--- src/rtl/dest_drain_pkg.sv ---
// Shared types and constants for the destination drain.
// FSM states, default widths and header bit positions.
package dest_drain_pkg;

  localparam int DATA_W_DEF = 6;
  localparam int CNT_W_DEF  = 8;

  localparam int VC_BIT   = DATA_W_DEF - 1;
  localparam int DEST_BIT = DATA_W_DEF - 2;

  typedef enum logic [1:0] {
    S_IDLE,
    S_POP,
    S_WAIT,
    S_HOLD
  } state_t;

  function automatic int vc_idx(input int w);
    return w - 1;
  endfunction

  function automatic int dest_idx(input int w);
    return w - 2;
  endfunction

endpackage

--- src/rtl/rr_arbiter2.sv ---
// Two-request round-robin arbiter.
// Ports: req (2), upd (advance), gnt one-hot (2), ptr (1 = favour D1).
module rr_arbiter2 (
  input  logic       clk,
  input  logic       reset,
  input  logic [1:0] req,
  input  logic       upd,
  output logic [1:0] gnt,
  output logic       ptr
);

  always_comb begin
    gnt = 2'b00;
    unique case (1'b1)
      (req == 2'b11): gnt = ptr ? 2'b10 : 2'b01;
      (req == 2'b01): gnt = 2'b01;
      (req == 2'b10): gnt = 2'b10;
      default:        gnt = 2'b00;
    endcase
  end

  // After a grant the other source is favoured, so
  // ~ptr names the source just granted.
  always_ff @(posedge clk or posedge reset) begin
    if (reset) begin
      ptr <= 1'b0;
    end else if (upd) begin
      ptr <= gnt[0];
    end
  end

endmodule

--- src/rtl/dest_drain.sv ---
// Drains two destination FIFOs into one registered output stream.
// Ports: empties/read data in, pop strobes, drained word, counters, flags.
module dest_drain
  import dest_drain_pkg::*;
#(
  parameter int DATA_W = DATA_W_DEF,
  parameter int CNT_W  = CNT_W_DEF
) (
  input  logic              clk,
  input  logic              reset,
  input  logic              empty_D0,
  input  logic              empty_D1,
  input  logic [DATA_W-1:0] data_out0,
  input  logic [DATA_W-1:0] data_out1,
  output logic              pop_D0,
  output logic              pop_D1,
  input  logic              ready_in,
  output logic [DATA_W-1:0] data_drain,
  output logic              valid_drain,
  output logic [CNT_W-1:0]  cnt_D0,
  output logic [CNT_W-1:0]  cnt_D1,
  output logic              idle_drain,
  output logic              error_drain
);

  localparam int DB = dest_idx(DATA_W);

  state_t            state;
  state_t            nxt;
  logic              go_pop;
  logic              any;
  logic [1:0]        gnt;
  logic              ptr;
  logic              src;
  logic [DATA_W-1:0] word;

  assign any  = ~empty_D0 | ~empty_D1;
  // Pointer moves on the pop decision, so it
  // identifies the in-flight source until the next pop.
  assign src  = ~ptr;
  assign word = src ? data_out1 : data_out0;

  rr_arbiter2 u_arb (
    .clk   (clk),
    .reset (reset),
    .req   ({~empty_D1, ~empty_D0}),
    .upd   (go_pop),
    .gnt   (gnt),
    .ptr   (ptr)
  );

  always_comb begin
    nxt = state;
    unique case (state)
      S_IDLE: if (any) nxt = S_POP;
      S_POP:  nxt = S_WAIT;
      S_WAIT: nxt = S_HOLD;
      S_HOLD: begin
        if (ready_in) nxt = any ? S_POP : S_IDLE;
      end
      default: nxt = S_IDLE;
    endcase
  end

  assign go_pop = (nxt == S_POP);

  always_ff @(posedge clk or posedge reset) begin
    if (reset) begin
      state       <= S_IDLE;
      pop_D0      <= 1'b0;
      pop_D1      <= 1'b0;
      data_drain  <= '0;
      cnt_D0      <= '0;
      cnt_D1      <= '0;
      error_drain <= 1'b0;
    end else begin
      state  <= nxt;
      pop_D0 <= go_pop & gnt[0];
      pop_D1 <= go_pop & gnt[1];
      if (state == S_WAIT) begin
        data_drain <= word;
        if (word[DB] != src) error_drain <= 1'b1;
      end
      if (state == S_HOLD && ready_in) begin
        if (src) cnt_D1 <= cnt_D1 + CNT_W'(1);
        else     cnt_D0 <= cnt_D0 + CNT_W'(1);
      end
    end
  end

  assign valid_drain = (state == S_HOLD);
  assign idle_drain  = (state == S_IDLE) & empty_D0 & empty_D1;

endmodule

--- config.mk ---
export PLATFORM = asap7
export DESIGN_NAME = dest_drain
export DESIGN_NICKNAME = d
export VERILOG_FILES = /design/src/rtl/dest_drain_pkg.sv /design/src/rtl/rr_arbiter2.sv /design/src/rtl/dest_drain.sv
export SDC_FILE = /design/constraint.sdc
export NUM_CORES = 1
export LEC_CHECK = 0
export BUFFER_PORTS_ARGS = -buffer_cell BUFx3_ASAP7_75t_R
export CAP_MARGIN = 20
export CORE_AREA = 1 1 7.2 7.4
export CORNER = BC
export DETAILED_ROUTE_END_ITERATION = 16
export DIE_AREA = 0 0 8.2 8.4
export PLACE_DENSITY = 0.8
export SETUP_SLACK_MARGIN = 2.0
export SLEW_MARGIN = 40
export SYNTH_ARGS = -nofsm -noshare
export SYNTH_HDL_FRONTEND = slang
export SYNTH_SLANG_ARGS = --single-unit
--- constraint.sdc ---
# times in ps, capacitances in fF
create_clock -name clk -period 309 [get_ports clk]
set_clock_uncertainty 15 [all_clocks]
set_input_delay 61.8 -clock clk [delete_from_list [all_inputs] [get_ports clk]]
set_output_delay 61.8 -clock clk [all_outputs]
set_load 0.5 [all_outputs]
--- asap7_excerpts/config.mk ---
# Excerpt of asap7/config.mk
# A value set with ?= is a default, which the design's own settings replace.
export DONT_USE_CELLS          = *x1p*_ASAP7* *xp*_ASAP7*
export DONT_USE_CELLS          += SDF* ICG*
export MIN_ROUTING_LAYER       ?= M2
export MIN_CLK_ROUTING_LAYER   ?= M4
export MAX_ROUTING_LAYER       ?= M7
--- asap7_excerpts/tech.lef ---
# Excerpt of asap7/lef/asap7_tech_1x_201209.lef
LAYER M2
  TYPE ROUTING ;
  DIRECTION HORIZONTAL ;
  WIDTH 0.018 ;
  PITCH 0.045 0.036 ;
END M2
LAYER M3
  TYPE ROUTING ;
  DIRECTION VERTICAL ;
  PITCH 0.036 ;
  WIDTH 0.018 ;
END M3
LAYER M4
  TYPE ROUTING ;
  DIRECTION HORIZONTAL ;
  PITCH 0.048 ;
  WIDTH 0.024 ;
END M4
LAYER M5
  TYPE ROUTING ;
  DIRECTION VERTICAL ;
  PITCH 0.048 ;
  WIDTH 0.024 ;
END M5
LAYER M6
  TYPE ROUTING ;
  DIRECTION HORIZONTAL ;
  PITCH 0.064 ;
  WIDTH 0.032 ;
END M6
LAYER M7
  TYPE ROUTING ;
  DIRECTION VERTICAL ;
  PITCH 0.064 ;
  WIDTH 0.032 ;
  TYPE ROUTING ;
  DIRECTION VERTICAL ;
END M7
# Excerpt of asap7/lef/asap7sc7p5t_28_R_1x_220121a.lef
SITE asap7sc7p5t
  CLASS CORE ;
  SIZE 0.054 BY 0.270 ;
END asap7sc7p5t
--- asap7_excerpts/setRC.tcl ---
# Excerpt of asap7/setRC.tcl
# Resistance in kohm and capacitance in fF, per um of wire. Final timing uses extracted values instead.
set_layer_rc -layer M2 -resistance 4.62311E-02 -capacitance 1.84542E-01
set_layer_rc -layer M3 -resistance 3.63251E-02 -capacitance 1.53955E-01
set_layer_rc -layer M4 -resistance 2.03083E-02 -capacitance 1.89434E-01
set_layer_rc -layer M5 -resistance 1.93005E-02 -capacitance 1.71593E-01
set_layer_rc -layer M6 -resistance 1.18619E-02 -capacitance 1.76146E-01
set_layer_rc -layer M7 -resistance 1.25311E-02 -capacitance 1.47030E-01
set_wire_rc -signal -resistance 3.23151E-02 -capacitance 1.73323E-01
set_wire_rc -clock -resistance 5.13971E-02 -capacitance 1.44549E-01
--- asap7_excerpts/cells.lib ---
/* An excerpt, not the whole library; the values are those that the flow read. Cells: for some kinds
   of gate, the type with the most total area after synthesis of the first run. It also covers part
   of the worst setup path after synthesis of the first run. Delay tables are given for some arcs of
   that path. Further tables are examples, with their first few index points only. Units and nominal
   conditions, the same in each file, are given once. Everything else is left out. */
/* asap7/lib/NLDM/asap7sc7p5t_INVBUF_RVT_FF_nldm_220122.lib.gz */
library (asap7sc7p5t_INVBUF_RVT_FF_nldm_211120) {
  delay_model : table_lookup;
  capacitive_load_unit (1,ff);
  leakage_power_unit : "1pW";
  time_unit : "1ps";
  voltage_unit : "1V";
  nom_temperature : 0;
  nom_voltage : 0.77;
  operating_conditions (PVT_0P77V_0C) {
    process : 1;
    temperature : 0;
    voltage : 0.77;
  }
  cell (INVx1_ASAP7_75t_R) {
    area : 0.04374;
    leakage_power () {
      value : 32.6162;
    }
    pin (Y) {
      direction : output;
      function : "!A";
    }
    pin (A) {
      direction : input;
      capacitance : 0.683716;
      rise_capacitance : 0.683678;
      fall_capacitance : 0.683716;
    }
  }
}
/* asap7/lib/NLDM/asap7sc7p5t_OA_RVT_FF_nldm_211120.lib.gz */
library (asap7sc7p5t_OA_RVT_FF_nldm_211120) {
  cell (OA21x2_ASAP7_75t_R) {
    area : 0.10206;
    leakage_power () {
      value : 118.393;
    }
    pin (Y) {
      direction : output;
      function : "(A1 * B) + (A2 * B)";
    }
    pin (A1) {
      direction : input;
      capacitance : 0.618357;
      rise_capacitance : 0.61012;
      fall_capacitance : 0.618357;
    }
    pin (A2) {
      direction : input;
      capacitance : 0.64849;
      rise_capacitance : 0.64849;
      fall_capacitance : 0.648421;
    }
    pin (B) {
      direction : input;
      capacitance : 0.636321;
      rise_capacitance : 0.636321;
      fall_capacitance : 0.629252;
    }
  }
}
/* asap7/lib/NLDM/asap7sc7p5t_SIMPLE_RVT_FF_nldm_211120.lib.gz */
library (asap7sc7p5t_SIMPLE_RVT_FF_nldm_250407) {
  lu_table_template (delay_template_7x7) {
    variable_1 : input_net_transition;
    variable_2 : total_output_net_capacitance;
  }
  cell (NAND2x1_ASAP7_75t_R) {
    area : 0.08748;
    cell_leakage_power : 73.0228;
    leakage_power () {
      value : 73.0228;
    }
    pin (Y) {
      direction : output;
      function : "(!A) + (!B)";
    }
    pin (A) {
      direction : input;
      capacitance : 1.07898;
      rise_capacitance : 1.07898;
      fall_capacitance : 1.04531;
    }
    pin (B) {
      direction : input;
      capacitance : 1.08055;
      rise_capacitance : 1.07894;
      fall_capacitance : 1.08055;
    }
  }
  cell (OR5x1_ASAP7_75t_R) {
    area : 0.11664;
    pin (Y) {
      direction : output;
      function : "(A) + (B) + (C) + (D) + (E)";
      timing () {
        related_pin : "E";
        timing_sense : positive_unate;
        timing_type : combinational;
        cell_fall (delay_template_7x7) {
          index_1 ("5, 10, 20, 40, 80, 160, 320");
          index_2 ("0.72, 1.44, 2.88, 5.76, 11.52, 23.04, 46.08");
          values ( \
            "31.5083, 34.6834, 39.835, 48.3359, 63.0679, 90.3514, 143.77", \
            "32.3439, 35.5111, 40.6736, 49.1681, 63.9006, 91.1815, 144.6", \
            "33.7983, 36.968, 42.1233, 50.6051, 65.3382, 92.6386, 146.06", \
            "36.176, 39.3605, 44.5211, 53.0345, 67.7755, 95.0875, 148.482", \
            "39.1863, 42.4702, 47.7857, 56.4203, 71.3412, 98.781, 152.188", \
            "43.464, 46.8916, 52.3713, 61.2829, 76.4368, 104.05, 157.606", \
            "50.9656, 54.6716, 60.5459, 69.905, 85.5438, 113.487, 167.243" \
          );
        }
      }
    }
    pin (A) {
      direction : input;
      capacitance : 0.56734;
      rise_capacitance : 0.56734;
      fall_capacitance : 0.565436;
    }
    pin (B) {
      direction : input;
      capacitance : 0.522478;
      rise_capacitance : 0.511084;
      fall_capacitance : 0.522478;
    }
    pin (C) {
      direction : input;
      capacitance : 0.520474;
      rise_capacitance : 0.508527;
      fall_capacitance : 0.520474;
    }
    pin (D) {
      direction : input;
      capacitance : 0.52088;
      rise_capacitance : 0.508005;
      fall_capacitance : 0.52088;
    }
    pin (E) {
      direction : input;
      capacitance : 0.561649;
      rise_capacitance : 0.547954;
      fall_capacitance : 0.561649;
    }
  }
  cell (XNOR2x1_ASAP7_75t_R) {
    area : 0.17496;
    pin (Y) {
      direction : output;
      function : "(A * B) + (!A * !B)";
      timing () {
        related_pin : "B";
        timing_sense : non_unate;
        timing_type : combinational;
        cell_rise (delay_template_7x7) {
          index_1 ("5, 10, 20, 40, 80, 160, 320");
          index_2 ("0.72, 1.44, 2.88, 5.76, 11.52, 23.04, 46.08");
          values ( \
            "7.48955, 9.42992, 13.1912, 20.5606, 35.1665, 64.327, 122.584", \
            "8.69749, 10.626, 14.3929, 21.7887, 36.4105, 65.5635, 123.844", \
            "10.4827, 12.7339, 16.782, 24.187, 38.8596, 68.0303, 126.346", \
            "13.1471, 15.8437, 20.5617, 28.8471, 43.7112, 72.9112, 131.223", \
            "17.0647, 20.4156, 26.1903, 36.0884, 52.9014, 82.6742, 141.003", \
            "23.2177, 27.3522, 34.4944, 46.808, 66.8938, 101.004, 160.736", \
            "32.6497, 38.0876, 47.2901, 62.5635, 87.5743, 128.546, 197.043" \
          );
        }
      }
    }
    pin (A) {
      direction : input;
      capacitance : 1.68122;
      rise_capacitance : 1.63658;
      fall_capacitance : 1.68122;
    }
    pin (B) {
      direction : input;
      capacitance : 1.69924;
      rise_capacitance : 1.68495;
      fall_capacitance : 1.69924;
    }
  }
  cell (XNOR2x2_ASAP7_75t_R) {
    area : 0.16038;
    cell_leakage_power : 154.365;
    leakage_power () {
      value : 154.365;
    }
    pin (Y) {
      direction : output;
      function : "(A * B) + (!A * !B)";
    }
    pin (A) {
      direction : input;
      capacitance : 1.08224;
      rise_capacitance : 1.07583;
      fall_capacitance : 1.08224;
    }
    pin (B) {
      direction : input;
      capacitance : 1.01434;
      rise_capacitance : 1.01434;
      fall_capacitance : 0.918217;
    }
  }
}
/* asap7/lib/NLDM/asap7sc7p5t_SEQ_RVT_FF_nldm_220123.lib */
library (asap7sc7p5t_SEQ_RVT_FF_nldm_220123) {
  lu_table_template (delay_template_7x7) {
    variable_1 : input_net_transition;
    variable_2 : total_output_net_capacitance;
  }
  power_lut_template (passive_power_template_7x1) {
    variable_1 : input_transition_time;
  }
  cell (DFFASRHQNx1_ASAP7_75t_R) {
    area : 0.37908;
    leakage_power () {
      value : 190.671;
    }
    pin (QN) {
      direction : output;
      function : "IQN";
      timing () {
        related_pin : "CLK";
        timing_sense : non_unate;
        timing_type : rising_edge;
        cell_fall (delay_template_7x7) {
          index_1 ("5, 10, 20, 40, 80, 160, 320");
          index_2 ("0.72, 1.44, 2.88, 5.76, 11.52, 23.04, 46.08");
          values ( \
            "36.5224, 40.4407, 46.7566, 56.3899, 71.9257, 99.6584, 153.253", \
            "38.0546, 41.9779, 48.2945, 57.9249, 73.4601, 101.169, 154.744", \
            "40.8568, 44.7739, 51.0991, 60.73, 76.2625, 103.966, 157.508", \
            "45.0069, 48.9207, 55.2367, 64.8754, 80.4174, 108.155, 161.747", \
            "50.5199, 54.4289, 60.7485, 70.3828, 85.9414, 113.695, 167.257", \
            "57.7569, 61.6462, 67.9493, 77.5765, 93.1119, 120.851, 174.49", \
            "66.8251, 70.6945, 76.9778, 86.5942, 102.135, 129.85, 183.41" \
          );
        }
      }
    }
    pin (CLK) {
      direction : input;
      capacitance : 0.503152;
      rise_capacitance : 0.503152;
      fall_capacitance : 0.502958;
      internal_power () {
        when : "(!D * !RESETN * !SETN * !QN)";
        rise_power (passive_power_template_7x1) {
          index_1 ("5, 10");
          values ( \
            "0.3345, 0.32966" \
          );
        }
      }
    }
    pin (D) {
      direction : input;
      capacitance : 0.623429;
      rise_capacitance : 0.623429;
      fall_capacitance : 0.620511;
    }
    pin (RESETN) {
      direction : input;
      capacitance : 0.802909;
      rise_capacitance : 0.802909;
      fall_capacitance : 0.800303;
    }
    pin (SETN) {
      direction : input;
      capacitance : 1.16446;
      rise_capacitance : 1.16211;
      fall_capacitance : 1.16446;
    }
    ff (IQN,IQNN) {
      clear : "!SETN";
      clocked_on : "CLK";
      next_state : "!D";
      preset : "!RESETN";
    }
  }
}
; Word-level counts from Yosys, hierarchy flattened
; Cells that the tools add are included.
; Widths: inputs -> output; s select.
[totals]
ff_bits = 28
inputBits = 17
output_inout_bits = 27
word_cells = 38
[classes]
addsub = 2
n_eq_ne = 8
mux = 7
n_bitwise = 8
n_reduce_logical = 5
[ops]
columns = cell, count
row1 = $add 8x1->8 const B, 2
row2 = $eq 2x2->1 const B, 4
row3 = $pmux 2 s4, 1
row4 = $eq 2x1->1 const B, 3
row5 = $mux 2, 3
row6 = $mux 6, 1
row7 = $pmux 2 s3, 1
row8 = $reduce_and 2->1, 3
row9 = $and 1x1->1, 4
row10 = $not 1->1, 3
row11 = $logic_not 2->1, 1
row12 = $logic_and 1x1->1, 1
row13 = $mux 1, 1
row14 = $ne 1x1->1, 1
row15 = $or 1x1->1, 1

; Longest topological paths before layout
; Gate-level depths: netlist of the first run.
[logic_depth]
ltp_word = 7
mapped_depth = 6
mapped_depth_nobuf = 4

; Hierarchy
; Synthesis of the first run repeated with hierarchy kept, for this count alone.
[hier_totals]
cells_unflattened = 146
hier_area_um2 = 20.879
[modules_own_cells]
columns = mod, n_inst, cells_each, area_per_inst_um2, seq_area_each_um2
row1 = dest_drain, 1, 137, 19.902, 10.235
row2 = rr_arbiter2, 1, 9, 0.977, 0.379

; Worst setup path after synthesis of the first run
; OpenSTA, ideal clock, no wires.
[synth_timing]
kind = flip-flop to flip-flop
from = register state[1]
to = register cnt_D1[6]
setup_time_ps = 15.2
t_arrival_ps = 163.0
required_ps = 278.8
path_slack_ps = 115.8
path_stages_with_launch = 5
n_path_buf = 0
period_less_slack_ps = 193.2
cell_sequence = DFFASRHQNx1 OR2x6 OR4x2 OR5x1 XNOR2x1
[synth_via]
elab_chain_cells = 3
[synth_rtl]
columns = element, line
row1 = "start, declared", dest_drain.sv:28  ; state_t state;
row2 = "start signal, assigned", dest_drain.sv:77  ; state <= nxt;
row3 = $eq 2x2->1, dest_drain.sv:84  ; if (state == S_HOLD && ready_in) begin
row4 = $logic_and 1x1->1, dest_drain.sv:84
row5 = $reduce_and 2->1 (no line), --
row6 = "end signal, assigned", dest_drain.sv:85  ; if (src) cnt_D1 <= cnt_D1 + CNT_W'(1);
row7 = "end, declared", dest_drain.sv:21  ; output logic [CNT_W-1:0] cnt_D1,
; Every way passes these cells.
; A chain may end at the register's enable or synchronous reset.

; Final worst setup path of the first run
[layout_timing]
from = register state[0]
to = output valid_drain
[layout_via]
elab_chain_cells = 1
[layout_rtl]
columns = element, line
row1 = $eq 2x2->1, dest_drain.sv:91  ; assign valid_drain = (state == S_HOLD);
row2 = "end, declared", dest_drain.sv:19  ; output logic valid_drain,
; Every way passes these cells.

; Use of the excerpt's cells after synthesis of the first run
[synth_cells_by_type]
columns = cell_type, count, total_area_um2
row1 = DFFASRHQNx1, 28, 10.614
row2 = INVx1, 38, 1.662
row3 = XNOR2x2, 9, 1.443
row4 = NAND2x1, 9, 0.787
row5 = XNOR2x1, 4, 0.700
row6 = OA21x2, 6, 0.612
row7 = OR5x1, 2, 0.233
row8 = types not in the excerpt (18), 45, 4.680
row9 = all cells, 141, 20.733

; Cell delays on the worst setup path before layout of the first run
; OpenSTA, ideal clock, no wires.
[synth_launch]
kind = flip-flop to flip-flop
launch_clock_arrival_ps = 0.0
[synth_path_arcs]
columns = cell_type, pins, edges, input_transition_ps, output_load_fF, cell_delay_ps
row1 = DFFASRHQNx1, CLK to QN, rise to fall, 0.0, 4.61, 51.0
row2 = OR2x6, B to Y, fall to fall, 35.0, 4.89, 26.2
row3 = OR4x2, C to Y, fall to fall, 10.4, 4.44, 38.2
row4 = OR5x1, E to Y, fall to fall, 20.0, 1.70, 37.9
row5 = XNOR2x1, B to Y, fall to rise, 17.0, 0.62, 9.7
[synth_path_end]
t_arrival_ps = 163.0
required_ps = 278.8
path_slack_ps = 115.8

==> results.json, run 1 <==
{
  "die_h_um": 8.40,
  "mostFrequentLayoutCells": "BUFx3 (43), INVx1 (38), DFFASRHQNx1 (28), TIEHIx1 (28)",
  "htree_levels": 1,
  "cts_max_path_buffers": 2,
  "finalSetupViolations": 0,
  "p_leak_uw": 0.0137,
  "critPathArrivalTime_ps": 156,
  "critPathBufInv": 2,
  "nets": 230,
  "p_total_uw": 665,
  "drt_pre_antenna_iters": 2,
  "grt_max_degree": 29,
  "grt_usage": 0.0647,
  "stdcell_count": 257,
  "route.m3.wl_um": 170,
  "r2r_start": "state[0]",
  "crit_cells": 3,
  "root_buffer": "BUFx2",
  "criticalPathCategory": "flip-flop to output pin",
  "final_util": 0.705,
  "crit_end": "valid_drain",
  "final_common_cell": "BUFx3",
  "grt_pass1_wl_um": 579,
  "status": "finished clean",
  "worstMarginPinSlew_ps": 175,
  "wl_m4_um": 38,
  "ctsHoldBuffers": 0,
  "cts.sinks": 28,
  "wl_per_cell_um": 1.34,
  "drv_cap": 0,
  "yosysWarnings": 1,
  "syn2layout_area_growth_pct": 30.0,
  "drtAntennaViolNets": 0,
  "post-dp-hpwl_um": 285,
  "r2r_end": "cnt_D1[6]",
  "ys_ff_latch": 28,
  "diodes": 0,
  "synth.avg_cell_area_sq_um": 0.147,
  "core_sq_um": 38.2,
  "startpoint": "state[0]",
  "cp.required_ps": 232,
  "finalCritPeriodShare": 0.753,
  "powerDensity_nw_per_um2": 24700,
  "io_pins": 44,
  "grt_pass1_vias": 1434,
  "rr_worst_depth": 4,
  "ys_types": 25,
  "vias_per_cell": 5.40,
  "num_rows": 23,
  "gp_congestion": 0.497,
  "cts_tree": "done",
  "holdPathStages": 1,
  "rsz0062_at_grt": "false",
  "fin_tns_setup_ps": 0,
  "vdd_drop_max_mv": 7.55,
  "drt_iter0_drc": 36,
  "min_period_ps": 233,
  "finalHoldViolCount": 0,
  "postCtsSetupRepairBufs": 0,
  "clock_latency_ps": 37,
  "top_layer": "M5",
  "drc": 0,
  "fmax_mhz": 4300,
  "cp_max_fo": 7,
  "io_buffer_count": 43,
  "clk_pin_slew_ps": 32,
  "die_area_sq_um": 68.9,
  "start_util": 0.542,
  "die_x_um": 8.20,
  "dp_cells": 254,
  "wl_m2_um": 113,
  "grt.overflow.total": 0,
  "slew_violations": 0,
  "drive_gt1_frac": 0.365,
  "vias": 1388,
  "synthCells": 141,
  "critPathCaptureType": "output pin",
  "ctsResizeCount": 0,
  "cts_made_buffers": 3,
  "r2r_setup_slack_ps": 98,
  "finalWirelength_um": 344,
  "slew_headroom": 0.454,
  "path_cells": "OR2x6 > INVx1 > BUFx3",
  "synth_area_sq_um": 20.7,
  "cp_top_family": "flip-flops",
  "start_kind": "flip-flop",
  "cpMaxStageDelayCell": "DFFASRHQNx1",
  "yosysSeqAreaShare": 0.512,
  "max_stage_delay_ps": 64,
  "hold_path.class": "flip-flop to flip-flop"
}
-- final cells by class --
type / count / area [sq um]
Fill cell: 211 / 11.3
Timing Repair Buffer: 43 / 3.76
Inverter: 38 / 1.66
Multi-Input combinational cell: 71 / 8.12
Tie cell: 28 / 1.22
Clock buffer: 3 / 0.219
Tap cell: 46 / 1.34
Sequential cell: 28 / 10.6
-- Yosys cell counts --
cell / count / area [sq um]
AND2x2: 4 / 0.350
AND3x1: 2 / 0.175
AND4x2: 1 / 0.117
AO21x1: 1 / 0.0875
AO32x1: 1 / 0.117
AOI21x1: 5 / 0.583
BUFx2: 2 / 0.146
BUFx6f: 1 / 0.146
DFFASRHQNx1: 28 / 10.6
INVx1: 38 / 1.66
NAND2x1: 9 / 0.787
NOR2x1: 3 / 0.262
OA211x2: 5 / 0.583
OA21x2: 6 / 0.612
OAI21x1: 5 / 0.583
OR2x2: 1 / 0.0875
OR2x6: 1 / 0.175
OR3x1: 5 / 0.437
OR3x4: 1 / 0.131
OR4x1: 3 / 0.306
OR4x2: 3 / 0.350
OR5x1: 2 / 0.233
TIEHIx1: 1 / 0.0437
XNOR2x1: 4 / 0.700
XNOR2x2: 9 / 1.44
-- worst register-to-register path, stage by stage, from the launching register on --
cell and delay [ps]:
DFFASRHQNx1 64, OR2x6 31, OR4x2 39, OR5x1 39, XNOR2x1 10
-- power by group --
part	switching (uW)	internal (uW)	total (uW)
sequential	65.2	220	285
clock	37.7	13.4	51.1
combinational	134	194	329
total	237	428	665
-- metrics by stage --
step           setup WS, ps  hold WS, ps  cell area (sq um)
2_1_floorplan           116         20.9               21.9
3_3_place_gp            105         22.0               26.7
3_5_place_dp            104         22.4               26.7
4_1_cts                76.7         22.6               26.9
5_1_grt                72.9         21.9               26.9
6_report               76.3         22.9               26.9
-- logic make-up after synthesis --
kind of cell,share of synthesized area
AOI/OAI and AO/OA,0.124
xor gates and xnor gates,0.103
buffers and inverters,0.0942
DFF,0.512
other,0.00211
and+or+nand+nor,0.165
-- state kept, by name, indices dropped and copies added, names as in the netlist --
name	count
cnt_D0	8
cnt_D1	8
data_drain	6
state	2
error_drain	1
pop_D0	1
pop_D1	1
u_arb.ptr	1
-- worst min path at each step --
stage	startpoint	slack, ps	endpoint
after floorplan	error_drain	21	error_drain
after global placement	error_drain	22	error_drain
after detailed placement	error_drain	22	error_drain
after global routing	empty_D0	22	pop_D1
after CTS	error_drain	23	error_drain
final	error_drain	23	error_drain
-- per-layer routing --
layer	track usage	vias to the layer above
M5	0.0291	0
M1	-	547
M3	0.137	81
M2	0.120	736
M4	0.0324	24
M6	0	0
M7	0	-
(Power assumes the default switching activity.)
==> run 2, diff against run 1 <==
--- a/config.mk
+++ b/config.mk
@@ -5,13 +5,14 @@
 export SDC_FILE = /design/constraint.sdc
 export NUM_CORES = 1
 export LEC_CHECK = 0
+export ABC_AREA = 1
 export BUFFER_PORTS_ARGS = -buffer_cell BUFx3_ASAP7_75t_R
 export CAP_MARGIN = 20
-export CORE_AREA = 1 1 7.2 7.4
+export CORE_AREA = 1 1 7.5 7.7
 export CORNER = BC
 export DETAILED_ROUTE_END_ITERATION = 16
-export DIE_AREA = 0 0 8.2 8.4
-export PLACE_DENSITY = 0.8
+export DIE_AREA = 0 0 8.5 8.7
+export PLACE_DENSITY = 0.76
 export SETUP_SLACK_MARGIN = 2.0
 export SLEW_MARGIN = 40
 export SYNTH_ARGS = -nofsm -noshare
==> constraint.sdc (replaced) <==
# times in ps, capacitances in fF
create_clock -name clk -period 220 [get_ports clk]
set_clock_uncertainty 15 [all_clocks]
set_input_delay 44 -clock clk [delete_from_list [all_inputs] [get_ports clk]]
set_output_delay 44 -clock clk [all_outputs]
set_load 0.5 [all_outputs]
==> run 2 against run 1 <==
Against the previous run: design area increased by 5.1%; first-iteration DRC count down 58%; sequential share of layout area shrank 1.9 points; sequential power increased by 35%; sequential cell count stayed put; global-route usage is 0.13 points higher; hold slack lost 22 ps; critical path depth is 1 lower; non-clock buffer count up 4; clock-buffer cell count did not move; critical path type unchanged; largest power group unchanged.
==> results.json, run 2 <==
{
  "synth_area_sq_um": 21.7,
  "p_comb_frac": 0.529,
  "synth_area_leaders": "DFFASRHQNx1 (49%), INVx1 (6.9%), XOR2x2 (5.2%)",
  "die_x_um": 8.50,
  "ys_types": 23,
  "critPathCaptureType": "output pin",
  "ys_top_cells_by_count": "INVx1 (34), DFFASRHQNx1 (28), NAND2x1 (12), NOR2x1 (11), AO21x1 (8)",
  "cp.required_ps": 161,
  "drv_cap": 0,
  "wl_per_cell_um": 1.41,
  "slew_headroom": 0.771,
  "synthCells": 144,
  "vias_per_cell": 5.18,
  "io_pins": 44,
  "clkPwrFrac": 0.081,
  "cp_max_fo": 6,
  "final_common_cell": "BUFx3",
  "drt_iter0_drc": 15,
  "grt_max_degree": 18,
  "gp_congestion": 0.511,
  "min_period_ps": 209,
  "internal-power_uw": 597,
  "drt_pre_antenna_iters": 2,
  "slew_violations": 0,
  "dp_cells": 262,
  "post-dp-hpwl_um": 306,
  "die_area_sq_um": 74.0,
  "die_h_um": 8.70,
  "start_util": 0.520,
  "powerDensity_nw_per_um2": 34800,
  "yosysSeqAreaShare": 0.490,
  "ys_ff_latch": 28,
  "core_sq_um": 41.6,
  "htree_levels": 1,
  "clk_pin_slew_ps": 35,
  "seqPwrFrac": 0.390,
  "synth.avg_cell_area_sq_um": 0.150,
  "post-place-ws_ps": 31.1,
  "yosysWarnings": 1,
  "p_total_uw": 984,
  "criticalPathCategory": "flip-flop to output pin",
  "io_buffer_count": 43,
  "p_leak_uw": 0.0140,
  "ys_async_sr_fraction": 1.00,
  "synth_top_area_share": 0.490,
  "finalCritPeriodShare": 0.949,
  "cts.sinks": 28,
  "synth-main-ff-cell": "DFFASRHQNx1",
  "stdcell_count": 268,
  "setup_slack_ps": 11.2,
  "num_rows": 24,
  "switching_share": 0.393,
  "grt_pass1_vias": 1435,
  "cts_tree": "done",
  "critPathArrivalTime_ps": 150,
  "status": "finished clean",
  "nFillCells": 223,
  "yosysMostFrequentCell": "INVx1",
  "finalHoldViolCount": 0,
  "hold_path.class": "input pin to flip-flop",
  "start_kind": "flip-flop",
  "fmax_mhz": 4790,
  "diodes": 0,
  "top_regs": "cnt_D0 x8, cnt_D1 x8, data_drain x6",
  "grt_pass1_wl_um": 623,
  "rsz0062_at_grt": "false",
  "grt_usage": 0.0660,
  "drtAntennaViolNets": 0,
  "vdd_drop_max_mv": 6.82,
  "synthDominantAreaCellType": "DFFASRHQNx1",
  "worstMarginPinSlew_ps": 73.2,
  "mostFrequentLayoutCells": "BUFx3 (45), INVx1 (34), DFFASRHQNx1 (28), TIEHIx1 (28), NAND2x1 (12)",
  "power.switching_uw": 387,
  "cts_max_path_buffers": 2,
  "root_buffer": "BUFx2",
  "drc": 0,
  "grt.overflow.total": 0,
  "fin_tns_setup_ps": 0,
  "drive_gt1_frac": 0.377,
  "cts_made_buffers": 3,
  "postCtsSetupRepairBufs": 0,
  "finalSetupViolations": 0,
  "nets": 238,
  "finalWirelength_um": 377,
  "vias": 1388,
  "clock_latency_ps": 38,
  "syn2layout_area_growth_pct": 30.8
}
==> run 2: cells by family after synthesis <==
| group | after synthesis | share of synthesized area |
|---|---|---|
| AO/OA/AOI/OAI | 28 | 0.145 |
| XOR/XNOR | 8 | 0.0599 |
| buffers and inverters | 38 | 0.0875 |
| flip-flops | 28 | 0.490 |
| other | 1 | 0.00202 |
| AND/OR/NAND/NOR | 41 | 0.215 |
==> run 2: through the flow <==
stage	hold WS [ps]	util	instance area (sq um)
after CTS	0.367	0.680	28.3
after floorplan	23.0	-	22.8
final	0.794	0.680	28.3
after global routing	0.0246	0.680	28.3
after detailed placement	24.8	0.669	27.9
after global placement	24.4	0.669	27.9
==> run 2: critical path, cell delays in order (launching register included) <==
cell and delay, ps:
DFFASRHQNx1 66, AND4x2 33, BUFx3 12
==> run 2: area by class of cell <==
| cell class | instances | area, sq um | share of cell area |
|---|---|---|---|
| Tap cell | 48 | 1.40 | 0.0494 |
| Clock inverter | 1 | 0.0729 | 0.00257 |
| Timing Repair Buffer | 47 | 4.08 | 0.144 |
| Inverter | 36 | 1.60 | 0.0566 |
| Clock buffer | 3 | 0.219 | 0.00772 |
| Tie cell | 28 | 1.22 | 0.0433 |
| Multi-Input combinational cell | 77 | 9.10 | 0.321 |
| Sequential cell | 28 | 10.6 | 0.375 |
==> run 2: final timing paths <==
path	cells past startpoint	to	start	slack [ps]
max in group asynchronous	4	data_drain[1]	reset	121
min in group asynchronous	3	cnt_D1[2]	reset	11
setup / recovery	2	idle_drain	state[0]	11
hold reg to reg	1	cnt_D0[2]	cnt_D0[2]	25
setup reg to reg	4	cnt_D0[7]	state[0]	26
hold / removal	3	data_drain[4]	data_out0[4]	0.8
==> run 2: timing repair <==
item                                    CTS  global route
resized for setup                         0             0
hold buffers                              2             0
endpoints found under the setup margin    0             0
endpoints found under the hold margin    11             0
==> run 2: power by group through the flow <==
stage | combinational [uW] | clock [uW] | sequential, uW
2_1_floorplan | 384 | 0 | 376
3_3_place_gp | 516 | 0 | 389
3_5_place_dp | 522 | 0 | 391
4_1_cts | 525 | 81.9 | 384
5_1_grt | 546 | 85.0 | 389
6_report | 520 | 80.0 | 384
==> run 2: metal layers <==
metal / routed length (um) / up-vias / track usage / part of all wire
M1: - / 558 / - / -
M2: 129 / 734 / 0.132 / 0.34
M3: 189 / 77 / 0.136 / 0.50
M4: 43 / 19 / 0.0291 / 0.11
M5: 15 / 0 / 0.0249 / 0.040
M6: 0 / 0 / 0 / 0
M7: 0 / - / 0 / 0
==> run 3, diff against run 2 <==
--- a/config.mk
+++ b/config.mk
@@ -8,11 +8,12 @@
 export ABC_AREA = 1
 export BUFFER_PORTS_ARGS = -buffer_cell BUFx3_ASAP7_75t_R
 export CAP_MARGIN = 20
-export CORE_AREA = 1 1 7.5 7.7
+export CORE_AREA = 1 1 8.1 8.3
 export CORNER = BC
 export DETAILED_ROUTE_END_ITERATION = 16
-export DIE_AREA = 0 0 8.5 8.7
-export PLACE_DENSITY = 0.76
+export DIE_AREA = 0 0 9.1 9.3
+export HOLD_SLACK_MARGIN = 3.0
+export PLACE_DENSITY = 0.66
 export SETUP_SLACK_MARGIN = 2.0
 export SLEW_MARGIN = 40
 export SYNTH_ARGS = -nofsm -noshare
==> run 3 against run 2 <==
Against the previous run: hold slack improved by 12 ps; combinational power rose by 2%; die area rose by 14%; critical path depth did not move; sequential power barely moved; largest power group unchanged; total power rose by 0.78%; design area rose by 0.93%.
==> results.json, run 3 (synthesized netlist as in run 2, its figures left out) <==
{
  "drt_pre_antenna_iters": 3,
  "drc": 0,
  "final_util": 0.575,
  "rsz0062_at_grt": "false",
  "cts_max_path_buffers": 2,
  "die_x_um": 9.10,
  "status": "finished clean",
  "finalHoldViolCount": 0,
  "wl_per_cell_um": 1.40,
  "die_area_sq_um": 84.6,
  "vdd_drop_max_mv": 6.22,
  "seqCellArea_sq_um": 10.6,
  "clock_latency_ps": 38,
  "slew_headroom": 0.811,
  "start_kind": "flip-flop",
  "hold_ws_ps": 13.1,
  "start_util": 0.436,
  "root_buffer": "BUFx2",
  "nFillCells": 267,
  "p_leak_uw": 0.0140,
  "finalWirelength_um": 384,
  "drtAntennaViolNets": 0,
  "nets": 240,
  "drt_iter0_drc": 34,
  "mostFrequentLayoutCells": "BUFx3 (45), INVx1 (34), DFFASRHQNx1 (28), TIEHIx1 (28), NAND2x1 (12)",
  "grt_pass1_vias": 1449,
  "clk_pin_slew_ps": 36,
  "drive_gt1_frac": 0.383,
  "drv_cap": 0,
  "setup_slack_ps": 10.5,
  "fin_tns_setup_ps": 0,
  "hold_path.class": "input pin to flip-flop",
  "grt_max_degree": 22,
  "postCtsSetupRepairBufs": 0,
  "io_pins": 44,
  "final_common_cell": "BUFx3",
  "num_rows": 26,
  "cts.sinks": 28,
  "critPathCaptureType": "output pin",
  "slew_violations": 0,
  "vias_per_cell": 5.20,
  "cts_tree": "done",
  "finalSetupViolations": 0,
  "htree_levels": 1,
  "min_period_ps": 209,
  "critPathArrivalTime_ps": 150,
  "cp_max_fo": 6,
  "die_h_um": 9.30,
  "finalCritPeriodShare": 0.952,
  "post-dp-hpwl_um": 316,
  "grt_usage": 0.0598,
  "worstMarginPinSlew_ps": 60.4,
  "io_buffer_count": 43,
  "fmax_mhz": 4770,
  "grt_pass1_wl_um": 645,
  "cts_made_buffers": 3,
  "powerDensity_nw_per_um2": 34700,
  "multi_input_area_sq_um": 9.10,
  "vias": 1425,
  "core_sq_um": 49.7,
  "grt.overflow.total": 0,
  "diodes": 0,
  "criticalPathCategory": "flip-flop to output pin",
  "syn2layout_area_growth_pct": 32.0,
  "cp.required_ps": 161,
  "post-place-ws_ps": 31.1,
  "top_regs": "cnt_D0 x8, cnt_D1 x8, data_drain x6",
  "gp_congestion": 0.501
}
==> run 3: cell types whose count changed in the layout (fill, tap and decap cells not counted) <==
cell   delta
BUFx2     +2
==> run 3: critical path, stage by stage (launching register included) <==
cell	delay, ps
DFFASRHQNx1	66
NOR2x2	26
BUFx3	19
==> run 3: worst paths after layout <==
kind	startpoint	endpoint	slack, ps	depth (start not counted)
min	data_out0[4]	error_drain	13	3
min in group asynchronous	reset	cnt_D1[6]	16	4
max reg2reg	state[1]	data_drain[4]	18	6
max	state[0]	valid_drain	11	2
max in group asynchronous	reset	u_arb.ptr	116	5
min reg2reg	cnt_D0[2]	cnt_D0[2]	26	1
==> run 3: what timing repair did <==
action	CTS	global route
hold endpoints to repair	8	2
endpoints found under the setup margin	0	0
gates resized for setup	0	0
hold buffers	3	1
==> run 3: routing by layer <==
layer  global-route usage  wire length [um]
M7                      0                 0
M6                      0                 0
M5                 0.0190                14
M4                 0.0231                38
M3                  0.127               194
M2                  0.122               137
==> run 3: power breakdown <==
part           total (uW)  internal [uW]  switching (uW)  leakage [uW]
Clock                80.5           21.6            58.9      0.000179
Combinational         528            268             259        0.0105
Sequential            384            312            71.5       0.00332
Total                 992            602             390        0.0140
==> run 3: final cells by class <==
class	instances	area share
tie cells	28	0.0429
repair buffers	49	0.148
flip-flops and latches	28	0.371
clock buffers	3	0.00765
well taps	52	0.0531
multi-input cells	77	0.318
clock inverters	1	0.00255
inverters	36	0.0561
==> run 3: stage by stage <==
step | instances | total power, uW | cell area, sq um
detailed placement | 266 | 916 | 28.0
global placement | 266 | 907 | 28.0
CTS | 273 | 1000 | 28.5
floorplan | 171 | 760 | 22.8
global route | 274 | 1030 | 28.6
finish | 274 | 992 | 28.6
